==> src/rtl/toggle_pulse_rx_if.sv <==
// Event handshake between toggle_pulse_rx and its consumer.
// The receiver drives out_valid/pend_cnt and samples out_ready.
interface toggle_pulse_rx_if #(
    parameter int PEND_WIDTH = 4
);
    logic                  out_valid;
    logic                  out_ready;
    logic [PEND_WIDTH-1:0] pend_cnt;

    modport master (
        output out_valid,
        output pend_cnt,
        input  out_ready
    );

    modport slave (
        input  out_valid,
        input  pend_cnt,
        output out_ready
    );
endinterface

==> src/rtl/toggle_pulse_rx.sv <==
// Destination side of a toggle pulse crossing: one event per level change,
// queued in a saturating credit counter and acknowledged by a return toggle.
module toggle_pulse_rx #(
    parameter int SYNC_STAGES = 2,
    parameter int PEND_WIDTH  = 4,
    parameter int CNT_WIDTH   = 16
) (
    input  logic                 clk,
    input  logic                 rst,
    toggle_pulse_rx_if.master    evt,
    input  logic                 toggle,
    output logic                 ack_toggle,
    output logic                 overflow,
    input  logic                 overflow_clr,
    output logic [CNT_WIDTH-1:0] edge_cnt,
    output logic                 warm
);

    localparam int WARM_W = $clog2(SYNC_STAGES + 2);
    localparam logic [WARM_W-1:0]     WARM_END = WARM_W'(SYNC_STAGES + 1);
    localparam logic [WARM_W-1:0]     WARM_ONE = WARM_W'(1);
    localparam logic [PEND_WIDTH-1:0] PEND_ONE = PEND_WIDTH'(1);
    localparam logic [CNT_WIDTH-1:0]  CNT_ONE  = CNT_WIDTH'(1);

    logic [SYNC_STAGES-1:0] sync;
    logic                   sync_last;
    logic                   toggle_d;
    logic [WARM_W-1:0]      warm_cnt;
    logic [PEND_WIDTH-1:0]  pend_q;
    logic [PEND_WIDTH-1:0]  pend_nxt;
    logic                   edge_det;
    logic                   accept;
    logic                   full;
    logic                   ovf_set;

    assign sync_last = sync[SYNC_STAGES-1];
    assign edge_det  = (sync_last ^ toggle_d) & warm;
    assign full      = &pend_q;

    // out_valid comes straight from the credit register, no input path.
    assign evt.out_valid = |pend_q;
    assign evt.pend_cnt  = pend_q;
    assign accept        = evt.out_valid & evt.out_ready;

    always_ff @(posedge clk or posedge rst) begin
        if (rst) begin
            sync     <= '0;
            toggle_d <= 1'b0;
        end else begin
            sync     <= {sync[SYNC_STAGES-2:0], toggle};
            toggle_d <= sync_last;
        end
    end

    // toggle_d tracks during warm-up, so a line already high is absorbed.
    always_ff @(posedge clk or posedge rst) begin
        if (rst) begin
            warm_cnt <= '0;
            warm     <= 1'b0;
        end else begin
            if (warm_cnt != WARM_END) begin
                warm_cnt <= warm_cnt + WARM_ONE;
            end
            if (warm_cnt == WARM_END) begin
                warm <= 1'b1;
            end
        end
    end

    always_comb begin
        pend_nxt = pend_q;
        ovf_set  = 1'b0;
        unique case ({edge_det, accept})
            2'b10: begin
                if (full) begin
                    ovf_set = 1'b1;
                end else begin
                    pend_nxt = pend_q + PEND_ONE;
                end
            end
            2'b01:   pend_nxt = pend_q - PEND_ONE;
            default: pend_nxt = pend_q;
        endcase
    end

    always_ff @(posedge clk or posedge rst) begin
        if (rst) begin
            pend_q     <= '0;
            ack_toggle <= 1'b0;
        end else begin
            pend_q <= pend_nxt;
            if (accept) begin
                ack_toggle <= ~ack_toggle;
            end
        end
    end

    // A new drop wins over a clear issued in the same cycle.
    always_ff @(posedge clk or posedge rst) begin
        if (rst) begin
            overflow <= 1'b0;
        end else if (ovf_set) begin
            overflow <= 1'b1;
        end else if (overflow_clr) begin
            overflow <= 1'b0;
        end
    end

    always_ff @(posedge clk or posedge rst) begin
        if (rst) begin
            edge_cnt <= '0;
        end else if (edge_det) begin
            edge_cnt <= edge_cnt + CNT_ONE;
        end
    end

endmodule

==> src/flat_wrapper.sv <==
// flat-port wrapper written by rule: the top's interface ports become plain ports
module toggle_pulse_rx_flat 
#(
    parameter int SYNC_STAGES = 2,
    parameter int PEND_WIDTH  = 4,
    parameter int CNT_WIDTH   = 16
)
  (clk, rst, toggle, ack_toggle, overflow, overflow_clr, edge_cnt, warm, evt_out_valid, evt_pend_cnt, evt_out_ready);
  toggle_pulse_rx_if #(.PEND_WIDTH(PEND_WIDTH)) evt_i ();
  input  logic clk;
  input  logic rst;
  input  logic toggle;
  output logic ack_toggle;
  output logic overflow;
  input  logic overflow_clr;
  output logic [CNT_WIDTH-1:0] edge_cnt;
  output logic warm;
  output wire logic [$bits(evt_i.out_valid)-1:0] evt_out_valid;
  output wire logic [$bits(evt_i.pend_cnt)-1:0] evt_pend_cnt;
  input wire logic [$bits(evt_i.out_ready)-1:0] evt_out_ready;
  assign evt_out_valid = evt_i.out_valid;
  assign evt_pend_cnt = evt_i.pend_cnt;
  assign evt_i.out_ready = evt_out_ready;
  toggle_pulse_rx #(.SYNC_STAGES(SYNC_STAGES), .PEND_WIDTH(PEND_WIDTH), .CNT_WIDTH(CNT_WIDTH)) u_core (.clk(clk), .rst(rst), .evt(evt_i), .toggle(toggle), .ack_toggle(ack_toggle), .overflow(overflow), .overflow_clr(overflow_clr), .edge_cnt(edge_cnt), .warm(warm));
endmodule
==> config.mk <==
export PLATFORM = ihp-sg13g2
export DESIGN_NAME = toggle_pulse_rx_flat
export DESIGN_NICKNAME = d
export VERILOG_FILES = /design/src/rtl/toggle_pulse_rx_if.sv /design/src/rtl/toggle_pulse_rx.sv /design/src/flat_wrapper.sv
export SDC_FILE = /design/constraint.sdc
export NUM_CORES = 1
export LEC_CHECK = 0
export BUFFER_PORTS_ARGS = -buffer_cell sg13g2_buf_2
export CORE_MARGIN = 20
export CORE_UTILIZATION = 54
export CTS_CLUSTER_DIAMETER = 80
export DETAILED_ROUTE_END_ITERATION = 8
export PLACE_DENSITY = 0.91
export SETUP_SLACK_MARGIN = 0.15
export SLEW_MARGIN = 15
export SYNTH_ARGS = -nofsm -noshare
export SYNTH_HDL_FRONTEND = slang
export SYNTH_SLANG_ARGS = --single-unit
==> constraint.sdc <==
create_clock -name clk -period 1.21 [get_ports clk]
set_input_delay 0.242 -clock clk [delete_from_list [all_inputs] [get_ports clk]]
set_output_delay 0.242 -clock clk [all_outputs]
set_load 0.03 [all_outputs]
==> impl_metrics.env, run 1 <==
export IMPL_status="finished clean"
export IMPL_overflow=0
export IMPL_drt_initial_drc_count=101
export IMPL_place_ws_ns=0.137
export IMPL_min_from="toggle"
export IMPL_avgSynthCellArea_um2=19.3
export IMPL_drtPass1Iterations=4
export IMPL_final_hold_viol_count=0
export IMPL_cp_startpoint="u_core.evt.pend_cnt[2]"
export IMPL_drv_fanout=0
export IMPL_worstPathRequired_ns=0.97
export IMPL_post_drt_wl_per_cell_um=25.7
export IMPL_finalWeightedCongestion=0.493
export IMPL_antenna_cells=0
export IMPL_grt_usage_pct=5.83
export IMPL_cts_tree="done"
export IMPL_fin_skew_ns=0.00680
export IMPL_powerDensity_nw_per_um2=887
export IMPL_p_comb_share_pct=26.0
export IMPL_min_path_type="in -> reg"
export IMPL_drc_errors=0
export IMPL_rsz0062_at_grt="yes"
export IMPL_fmax_mhz=951
export IMPL_worstSetupPathType="reg -> out"
export IMPL_setup_viol=0
export IMPL_die_area_um2=11300
export IMPL_cts_buffer_depth=2
export IMPL_slew_viol_final=0
export IMPL_layout_drive_gt1_share_pct=29.3
export IMPL_dieWidth_um=106
export IMPL_clkSinkCount=28
export IMPL_ir_worst_vdd_mv=4.66
export IMPL_slew_headroom_pct=92.1
export IMPL_grt_max_degree=9
export IMPL_placed_area_um2=2670
export IMPL_swShare_pct=27.6
export IMPL_numCtsBuffers=5
export IMPL_grt_pass1_vias=1044
export IMPL_htreeDepth=2
export IMPL_ys_types=26
export IMPL_nets=178
export IMPL_die_h_um=106
export IMPL_num_rows=16
export IMPL_arrival_ns=0.81
export IMPL_cp_start_kind="flop"
export IMPL_antenna_left=0
export IMPL_clk_pin_slew_worst_paths_ns=0.08
export IMPL_clkLatencyLatePin_ns=0.21
export IMPL_ys_seq_area_share_pct=57.8
export IMPL_clkPwrFrac_pct=11.8
export IMPL_fin_tns_setup_ns=0
export IMPL_yosysWarningCount=1
export IMPL_via_count=1079
export IMPL_p_leak_nw=89.1
export IMPL_max_cap_viol_count=0
export IMPL_vias_per_cell=6.20
export IMPL_synthCells=123
export IMPL_cts_root_buf="buf_2"
export IMPL_cp_max_fo=4
export IMPL_taps=0
export IMPL_antenna_found_initial=0
export IMPL_boundaryPins=29
export IMPL_yosysTopAreaCellShare_pct=57.8
export IMPL_yosys_area_top_type="dfrbpq_1"
export IMPL_portBuffers=28
export IMPL_synth_area_top_cells="dfrbpq_1 58%, xnor2_1 8.6%, o21ai_1 3.4%"
export IMPL_ys_seq_elements=28
export IMPL_fin_ws_ns=0.159
export IMPL_critical_path_endpoint_type="primary output"
export IMPL_finalCritPeriodShare_pct=86.9
export IMPL_sequentialPowerShare_pct=62.2
export IMPL_worst_pin_slew_ns=0.198
export IMPL_min_period_ns=1.05
export IMPL_start_util_pct=59.7
export IMPL_p_switching_mw=0.696
export IMPL_final_area_um2=2840
export IMPL_p_int_mw=1.82
export IMPL_r2r_start="u_core.edge_cnt[0]"
export IMPL_syn_area_um2=2380
export IMPL_area_growth_pct=19.6
export IMPL_synth_nets=128
export IMPL_grt_pass1_wl_mm=6.91
export IMPL_finalWirelength_mm=4.47
export IMPL_hpwlAfterDp_mm=3.40
export IMPL_final_core_util_pct=71.4
export IMPL_core_area_um2=3980
==> stage by stage <==
stage | power [mW] | cells | hold slack [ns]
CTS | 2.51 | 167 | 0.0986
finish | 2.52 | 174 | 0.107
detailed placement | 2.23 | 158 | 0.195
global placement | 2.19 | 158 | 0.186
floorplan | 2.00 | 123 | 0.184
global route | 2.62 | 174 | 0.0762
==> worst paths after layout <==
check,endpoint,slack (ns),cells past startpoint
worst max register to register,u_core.edge_cnt[7],0.18,5
max in group asynchronous,u_core.edge_cnt[14],0.57,3
min in group asynchronous,u_core.sync[1],0.39,2
worst min-delay path,u_core.sync[0],0.11,1
worst min register to register,u_core.sync[1],0.21,0
worst max-delay path,evt_out_valid,0.16,4
==> cells in the mapped netlist <==
cell,number
dfrbpq_1,28
xnor2_1,14
nand2_1,9
o21ai_1,9
nand3_1,8
nand4_1,7
inv_1,6
xor2_1,5
a21oi_1,4
and3_1,4
nor2b_1,4
a22oi_1,3
nor2_1,3
nor3_1,3
and2_1,2
and4_1,2
buf_1,2
or2_1,2
a21o_1,1
a221oi_1,1
buf_4,1
buf_8,1
nand2b_1,1
nand3b_1,1
nor3_2,1
nor4_1,1
==> placed cells by master (no fill, tap or decap), types with 4 or more instances in the layout <==
cell type and n:
a21oi_1 4, buf_1 15, buf_2 39, dfrbpq_1 24, dfrbpq_2 4, inv_1 6
nand2_1 8, nand3_1 8, nand4_1 7, o21ai_1 9, xnor2_1 14, xor2_1 5
==> sequential cells by signal, indices dropped and copies added (netlist names) <==
| register | flops |
|---|---|
| u_core.evt.pend_cnt | 4 |
| u_core.ack_toggle | 1 |
| u_core.sync | 2 |
| u_core.toggle_d | 1 |
| u_core.warm | 1 |
| u_core.edge_cnt | 16 |
| u_core.warm_cnt | 2 |
| u_core.overflow | 1 |
==> worst max-delay path: stages, from the launching register on <==
cell      delay, ns
dfrbpq_1       0.20
or2_2          0.16
nor2_2         0.09
nand2_2        0.07
buf_8          0.09
==> area by class of cell <==
type | count | area, µm²
multi-input cells | 85 | 942
inverters | 6 | 32.7
flip-flops and latches | 28 | 1380
clock buffers | 8 | 67.1
repair buffers | 47 | 419
fillers | 177 | 1140
==> cells by family (layout without fill, tap and decap cells) <==
kind of cell	count (synthesis)	in the layout	share of synthesized area (%)
XOR/XNOR	19	19	11.6
buffers and inverters	10	61	3.59
AO/OA/AOI/OAI	18	18	7.48
AND/OR/NAND/NOR	48	48	19.6
flip-flops	28	28	57.8
==> power by group through the flow <==
| stage | combinational [mW] | sequential (mW) | clock (mW) |
|---|---|---|---|
| floorplan | 0.270 | 1.73 | 0 |
| global placement | 0.616 | 1.58 | 0 |
| detailed placement | 0.635 | 1.59 | 0 |
| CTS | 0.641 | 1.56 | 0.303 |
| global route | 0.705 | 1.58 | 0.337 |
| finish | 0.656 | 1.57 | 0.296 |
==> per-layer routing <==
metal,wire [µm],up-vias,track usage (%)
Metal4,115,2,0
Metal1,-,547,-
Metal3,1810,30,8.16
Metal5,8,-,0
Metal2,2540,500,16.2
==> timing repair <==
| action | 4_1_cts | 5_1_grt |
|---|---|---|
| pin swaps | 1 | 3 |
| gates resized for setup | 2 | 11 |
| hold buffers | 0 | 0 |
| endpoints found under the setup margin | 7 | 12 |
| setup buffers | 1 | 7 |
Power figures use the tool's default switching activity.
==> run 2, diff against run 1 <==
--- a/config.mk
+++ b/config.mk
@@ -5,12 +5,13 @@
 export SDC_FILE = /design/constraint.sdc
 export NUM_CORES = 1
 export LEC_CHECK = 0
+export ABC_AREA = 1
 export BUFFER_PORTS_ARGS = -buffer_cell sg13g2_buf_2
 export CORE_MARGIN = 20
-export CORE_UTILIZATION = 54
+export CORE_UTILIZATION = 53
 export CTS_CLUSTER_DIAMETER = 80
 export DETAILED_ROUTE_END_ITERATION = 8
-export PLACE_DENSITY = 0.91
+export PLACE_DENSITY = 0.9
 export SETUP_SLACK_MARGIN = 0.15
 export SLEW_MARGIN = 15
 export SYNTH_ARGS = -nofsm -noshare
==> impl_metrics.env, run 2 <==
export IMPL_layout_drive_gt1_share_pct=35.3
export IMPL_yosys_area_top_type="dfrbpq_1"
export IMPL_grt_usage_pct=5.43
export IMPL_antenna_cells=0
export IMPL_hold_ws_ns=0.109
export IMPL_portBuffers=28
export IMPL_synth_ff_type="dfrbpq_1"
export IMPL_die_area_um2=11200
export IMPL_fin_skew_ns=0.00208
export IMPL_synth_area_top_cells="dfrbpq_1 60%, nand2_1 7.2%, xnor2_1 5.7%"
export IMPL_hpwlAfterDp_mm=3.18
export IMPL_fmax_mhz=939
export IMPL_clkSinkCount=28
export IMPL_synth_nets=136
export IMPL_drtPass1Iterations=4
export IMPL_slew_headroom_pct=91.8
export IMPL_syn_area_um2=2300
export IMPL_synthCells=131
export IMPL_largest_reg_flops=16
export IMPL_post_drt_wl_per_cell_um=22.5
export IMPL_drt_initial_drc_count=69
export IMPL_clk_pin_slew_worst_paths_ns=0.08
export IMPL_muxShareOfSynthArea_pct=0
export IMPL_grt_pass1_vias=961
export IMPL_top_register="u_core.edge_cnt"
export IMPL_vias_per_cell=5.35
export IMPL_max_cap_viol_count=0
export IMPL_grt_pass1_wl_mm=6.29
export IMPL_synthSimpleGateAreaFrac_pct=22.1
export IMPL_synth_xor_area_share_pct=10.1
export IMPL_synth_compound_area_share_pct=3.94
export IMPL_slew_viol_final=0
export IMPL_ir_worst_vdd_mv=7.58
export IMPL_fillers=183
export IMPL_die_h_um=106
export IMPL_boundaryPins=29
export IMPL_r2r_cells=6
export IMPL_min_period_ns=1.06
export IMPL_synth_common_cells="28 x dfrbpq_1, 23 x nand2_1, 18 x inv_1"
export IMPL_finalWirelength_mm=4.13
export IMPL_grt_max_degree=9
export IMPL_area_growth_pct=21.6
export IMPL_drv_fanout=0
export IMPL_yosysTopAreaCellShare_pct=59.6
export IMPL_nets=188
export IMPL_core_area_um2=3950
export IMPL_multi_input_area_um2=867
export IMPL_critical_path_endpoint_type="flop"
export IMPL_cts_buffer_depth=2
export IMPL_cts_tree="done"
export IMPL_worst_pin_slew_ns=0.205
export IMPL_start_util_pct=58.3
export IMPL_via_count=985
export IMPL_cp_max_fo=5
export IMPL_avgSynthCellArea_um2=17.6
export IMPL_dieWidth_um=106
export IMPL_ys_seq_elements=28
export IMPL_final_hold_viol_count=0
export IMPL_metal4_length_um=99
export IMPL_wl_metal3_mm=1.67
export IMPL_synth_comb_area_leader="simple AND/OR/NAND/NOR gates"
export IMPL_cts_root_buf="buf_2"
export IMPL_setup_viol=0
export IMPL_numCtsBuffers=5
export IMPL_wl_metal2_mm=2.37
export IMPL_status="finished clean"
export IMPL_r2r_start="u_core.warm"
export IMPL_finalWeightedCongestion=0.493
export IMPL_powerDensity_nw_per_um2=994
export IMPL_ys_types=16
export IMPL_routed_top_layer="Metal4"
export IMPL_overflow=0
export IMPL_seq_area_um2=1390
export IMPL_layout_common_cells="33 x buf_2, 20 x buf_1, 19 x nand2_1"
export IMPL_num_rows=16
export IMPL_mostFrequentLayoutCell="buf_2"
export IMPL_antenna_left=0
export IMPL_arrival_ns=1.16
export IMPL_min_from="toggle"
export IMPL_fin_tns_setup_ns=0
export IMPL_antenna_found_initial=0
export IMPL_ys_seq_area_share_pct=59.6
export IMPL_cts_hold_buf=0
export IMPL_taps=0
export IMPL_synth_most_common_cell="dfrbpq_1"
export IMPL_min_path_type="in -> reg"
export IMPL_finalCritPeriodShare_pct=88.0
export IMPL_rsz0062_at_grt="yes"
export IMPL_cp_startpoint="u_core.warm"
export IMPL_p_leak_nw=89.1
export IMPL_p_total_mw=2.78
export IMPL_drc_errors=0
export IMPL_worstPathRequired_ns=1.31
export IMPL_clkLatencyLatePin_ns=0.21
export IMPL_cp_start_kind="flop"
export IMPL_hold_depth=1
export IMPL_worstSetupPathType="reg -> reg"
export IMPL_yosysWarningCount=1
export IMPL_htreeDepth=2
## run 2: changes by cell type after synthesis, moves of 6 or more
cell     before  now
inv_1         6   18
nand2_1       9   23
nand2_2       0    7
nor2_1        3    9
o21ai_1       9    2
## run 2: kinds of logic after synthesis
kind of cell | count (synthesis)
XOR/XNOR | 16
flip-flops | 28
buffers and inverters | 18
AO/OA/AOI/OAI | 10
AND/OR/NAND/NOR | 59
## run 2: path summary, 6_finish.rpt
| check | slack, ns | end |
|---|---|---|
| hold reg to reg | 0.21 | u_core.sync[1] |
| max in group asynchronous | 0.57 | u_core.overflow |
| min in group asynchronous | 0.36 | u_core.edge_cnt[9] |
| hold / removal | 0.11 | u_core.sync[0] |
| setup / recovery | 0.15 | u_core.edge_cnt[15] |
| setup reg to reg | 0.15 | u_core.edge_cnt[15] |
## run 2: layer usage
| layer | track usage, % | vias to the layer above |
|---|---|---|
| Metal5 | 0 | - |
| Metal4 | 0.0443 | 0 |
| Metal3 | 7.87 | 18 |
| Metal2 | 14.7 | 436 |
| Metal1 | - | 531 |
## run 2: through the flow
stage          cell area (µm²)  worst slack (ns)  utilization (%)  std cells
3_5_place_dp              2590             0.158             65.5        163
6_report                  2800             0.145             70.9        184
4_1_cts                   2660             0.143             67.4        171
5_1_grt                   2800            0.0677             70.9        184
3_3_place_gp              2590             0.242             65.5        163
2_1_floorplan             2300             0.154                -        131
## run 2: cell type report
| cell class | count | area share, % |
|---|---|---|
| inverters | 18 | 3.50 |
| repair buffers | 45 | 13.5 |
| clock buffers | 8 | 2.40 |
| flip-flops and latches | 28 | 49.6 |
| multi-input cells | 85 | 31.0 |
## run 2: worst max-delay path, cell delays in order (launching register included)
cell,delay (ns)
dfrbpq_1,0.22
inv_1,0.05
a21oi_1,0.11
nand3_1,0.11
nor2_2,0.14
nand4_1,0.19
xnor2_1,0.13
## run 2: report_power, final
part	total, mW	switching [mW]	internal [mW]
clock network	0.293	0.182	0.111
registers	1.66	0.130	1.53
logic	0.827	0.507	0.320
total	2.78	0.820	1.96
## run 2: repair_timing
item / CTS / global route
resized for setup: 1 / 16
setup endpoints to repair: 4 / 15
endpoints found under the hold margin: 0 / 0
setup buffers: 0 / 13
pin swaps: 0 / 12
gates cloned: 0 / 0
==> run 3, diff against run 2 <==
--- a/config.mk
+++ b/config.mk
@@ -11,8 +11,9 @@
 export CORE_UTILIZATION = 53
 export CTS_CLUSTER_DIAMETER = 80
 export DETAILED_ROUTE_END_ITERATION = 8
+export HOLD_SLACK_MARGIN = 0.1
 export PLACE_DENSITY = 0.9
-export SETUP_SLACK_MARGIN = 0.15
+export SETUP_SLACK_MARGIN = 0.05
 export SLEW_MARGIN = 15
 export SYNTH_ARGS = -nofsm -noshare
 export SYNTH_HDL_FRONTEND = slang
==> impl_metrics.env, run 3 (synthesis gave the netlist of run 2 again) <==
export IMPL_setup_viol=0
export IMPL_num_rows=16
export IMPL_grt_pass1_vias=1013
export IMPL_status="finished clean"
export IMPL_layout_common_cells="33 x buf_2, 28 x dfrbpq_1, 23 x nand2_1"
export IMPL_core_area_um2=3950
export IMPL_min_from="u_core.sync[0]"
export IMPL_cts_root_buf="buf_2"
export IMPL_cts_buffer_depth=2
export IMPL_fin_skew_ns=0.00678
export IMPL_metal4_length_um=193
export IMPL_portBuffers=28
export IMPL_taps=0
export IMPL_fin_tns_setup_ns=0
export IMPL_drt_initial_drc_count=35
export IMPL_clkSinkCount=28
export IMPL_largest_reg_flops=16
export IMPL_wl_metal2_mm=2.12
export IMPL_final_hold_viol_count=0
export IMPL_drtPass1Iterations=5
export IMPL_fmax_mhz=915
export IMPL_overflow=0
export IMPL_finalWeightedCongestion=0.494
export IMPL_place_ws_ns=0.197
export IMPL_clk_pin_slew_worst_paths_ns=0.08
export IMPL_finalNonFillerCells=170
export IMPL_nets=177
export IMPL_multi_input_area_um2=833
export IMPL_ir_worst_vdd_mv=8.89
export IMPL_vias_per_cell=5.71
export IMPL_fillers=203
export IMPL_ff2ff_setup_slack_ns=0.12
export IMPL_p_leak_nw=92.7
export IMPL_finalCritPeriodShare_pct=90.3
export IMPL_numCtsBuffers=5
export IMPL_boundaryPins=29
export IMPL_layout_drive_gt1_share_pct=27.6
export IMPL_seq_area_um2=1370
export IMPL_dp_cells=163
export IMPL_max_cap_viol_count=0
export IMPL_slew_headroom_pct=90.7
export IMPL_arrival_ns=1.19
export IMPL_die_h_um=106
export IMPL_cts_tree="done"
export IMPL_start_util_pct=58.3
export IMPL_clkLatencyLatePin_ns=0.21
export IMPL_grt_usage_pct=5.30
export IMPL_rsz0062_at_grt="no"
export IMPL_grt_max_degree=9
export IMPL_finalWirelength_mm=3.96
export IMPL_worstPathRequired_ns=1.31
export IMPL_r2r_cells=8
export IMPL_powerDensity_nw_per_um2=1000
export IMPL_antenna_cells=0
export IMPL_htreeDepth=2
export IMPL_hpwlAfterDp_mm=3.16
export IMPL_grt_pass1_wl_mm=6.21
export IMPL_worstSetupPathType="reg -> reg"
export IMPL_antenna_left=0
export IMPL_post_drt_wl_per_cell_um=23.3
export IMPL_drv_fanout=0
export IMPL_cp_max_fo=5
export IMPL_hold_depth=0
export IMPL_p_total_mw=2.65
export IMPL_wl_metal3_mm=1.65
export IMPL_dieWidth_um=106
export IMPL_hold_end="u_core.sync[1]"
export IMPL_r2r_start="u_core.evt.pend_cnt[0]"
export IMPL_reg2reg_to="u_core.evt.pend_cnt[3]"
export IMPL_area_growth_pct=15.3
export IMPL_fin_ws_ns=0.118
export IMPL_cp_start_kind="flop"
export IMPL_slew_viol_final=0
export IMPL_die_area_um2=11200
export IMPL_worst_pin_slew_ns=0.233
export IMPL_via_count=971
export IMPL_mostFrequentLayoutCell="buf_2"
export IMPL_critical_path_endpoint_type="flop"
export IMPL_top_register="u_core.edge_cnt"
export IMPL_antenna_found_initial=0
export IMPL_min_path_type="reg -> reg"
export IMPL_min_period_ns=1.09
export IMPL_drc_errors=0
==> run 3: per-stage QoR <==
stage | hold WS (ns) | utilization (%) | area (µm²)
4_1_cts | 0.106 | 66.6 | 2630
5_1_grt | 0.208 | 67.2 | 2650
2_1_floorplan | 0.184 | - | 2300
6_report | 0.207 | 67.2 | 2650
3_3_place_gp | 0.186 | 65.5 | 2590
3_5_place_dp | 0.191 | 65.5 | 2590
==> run 3: worst max-delay path by stage <==
stage	start	endpoint	slack [ns]	cells past startpoint
floorplan	u_core.evt.pend_cnt[0]	u_core.evt.pend_cnt[3]	0.15	8
global placement	u_core.sync[1]	u_core.edge_cnt[8]	0.25	7
detailed placement	u_core.evt.pend_cnt[0]	u_core.evt.pend_cnt[3]	0.20	8
CTS	u_core.evt.pend_cnt[3]	evt_out_valid	0.17	3
global route	u_core.evt.pend_cnt[3]	u_core.evt.pend_cnt[3]	0.04	8
finish	u_core.evt.pend_cnt[0]	u_core.evt.pend_cnt[3]	0.12	8
==> run 3: final cells by class <==
type / count / area share (%)
clock buffer: 5 / 1.71
timing repair buffer: 34 / 11.6
sequential: 28 / 51.7
multi-input combinational: 85 / 31.4
inverter: 18 / 3.69
==> run 3: critical path, cell delays in order, from the launching register on <==
cell      delay, ns
dfrbpq_1       0.23
nor2_2         0.14
nand2_2        0.08
nand2_2        0.07
nand3_1        0.13
buf_1          0.11
a21oi_1        0.07
nand3_1        0.10
nand2_1        0.06
==> run 3: layer usage <==
metal | vias up | part of all wire [%] | track usage, %
Metal5 | - | 0 | 0
Metal2 | 432 | 53 | 13.5
Metal4 | 0 | 4.9 | 0.576
Metal3 | 32 | 42 | 7.90
Metal1 | 507 | - | -
==> run 3: where the power goes <==
group	switching, mW	internal (mW)	total (mW)
sequential	0.140	1.51	1.65
combinational	0.466	0.282	0.749
clock	0.172	0.0831	0.256
total	0.779	1.87	2.65
==> run 3: what timing repair did <==
action | in CTS | in global routing
hold endpoints to repair | 0 | 1
endpoints found under the setup margin | 0 | 2
resized for setup | 0 | 0
hold buffers | 0 | 1
setup buffers | 0 | 1
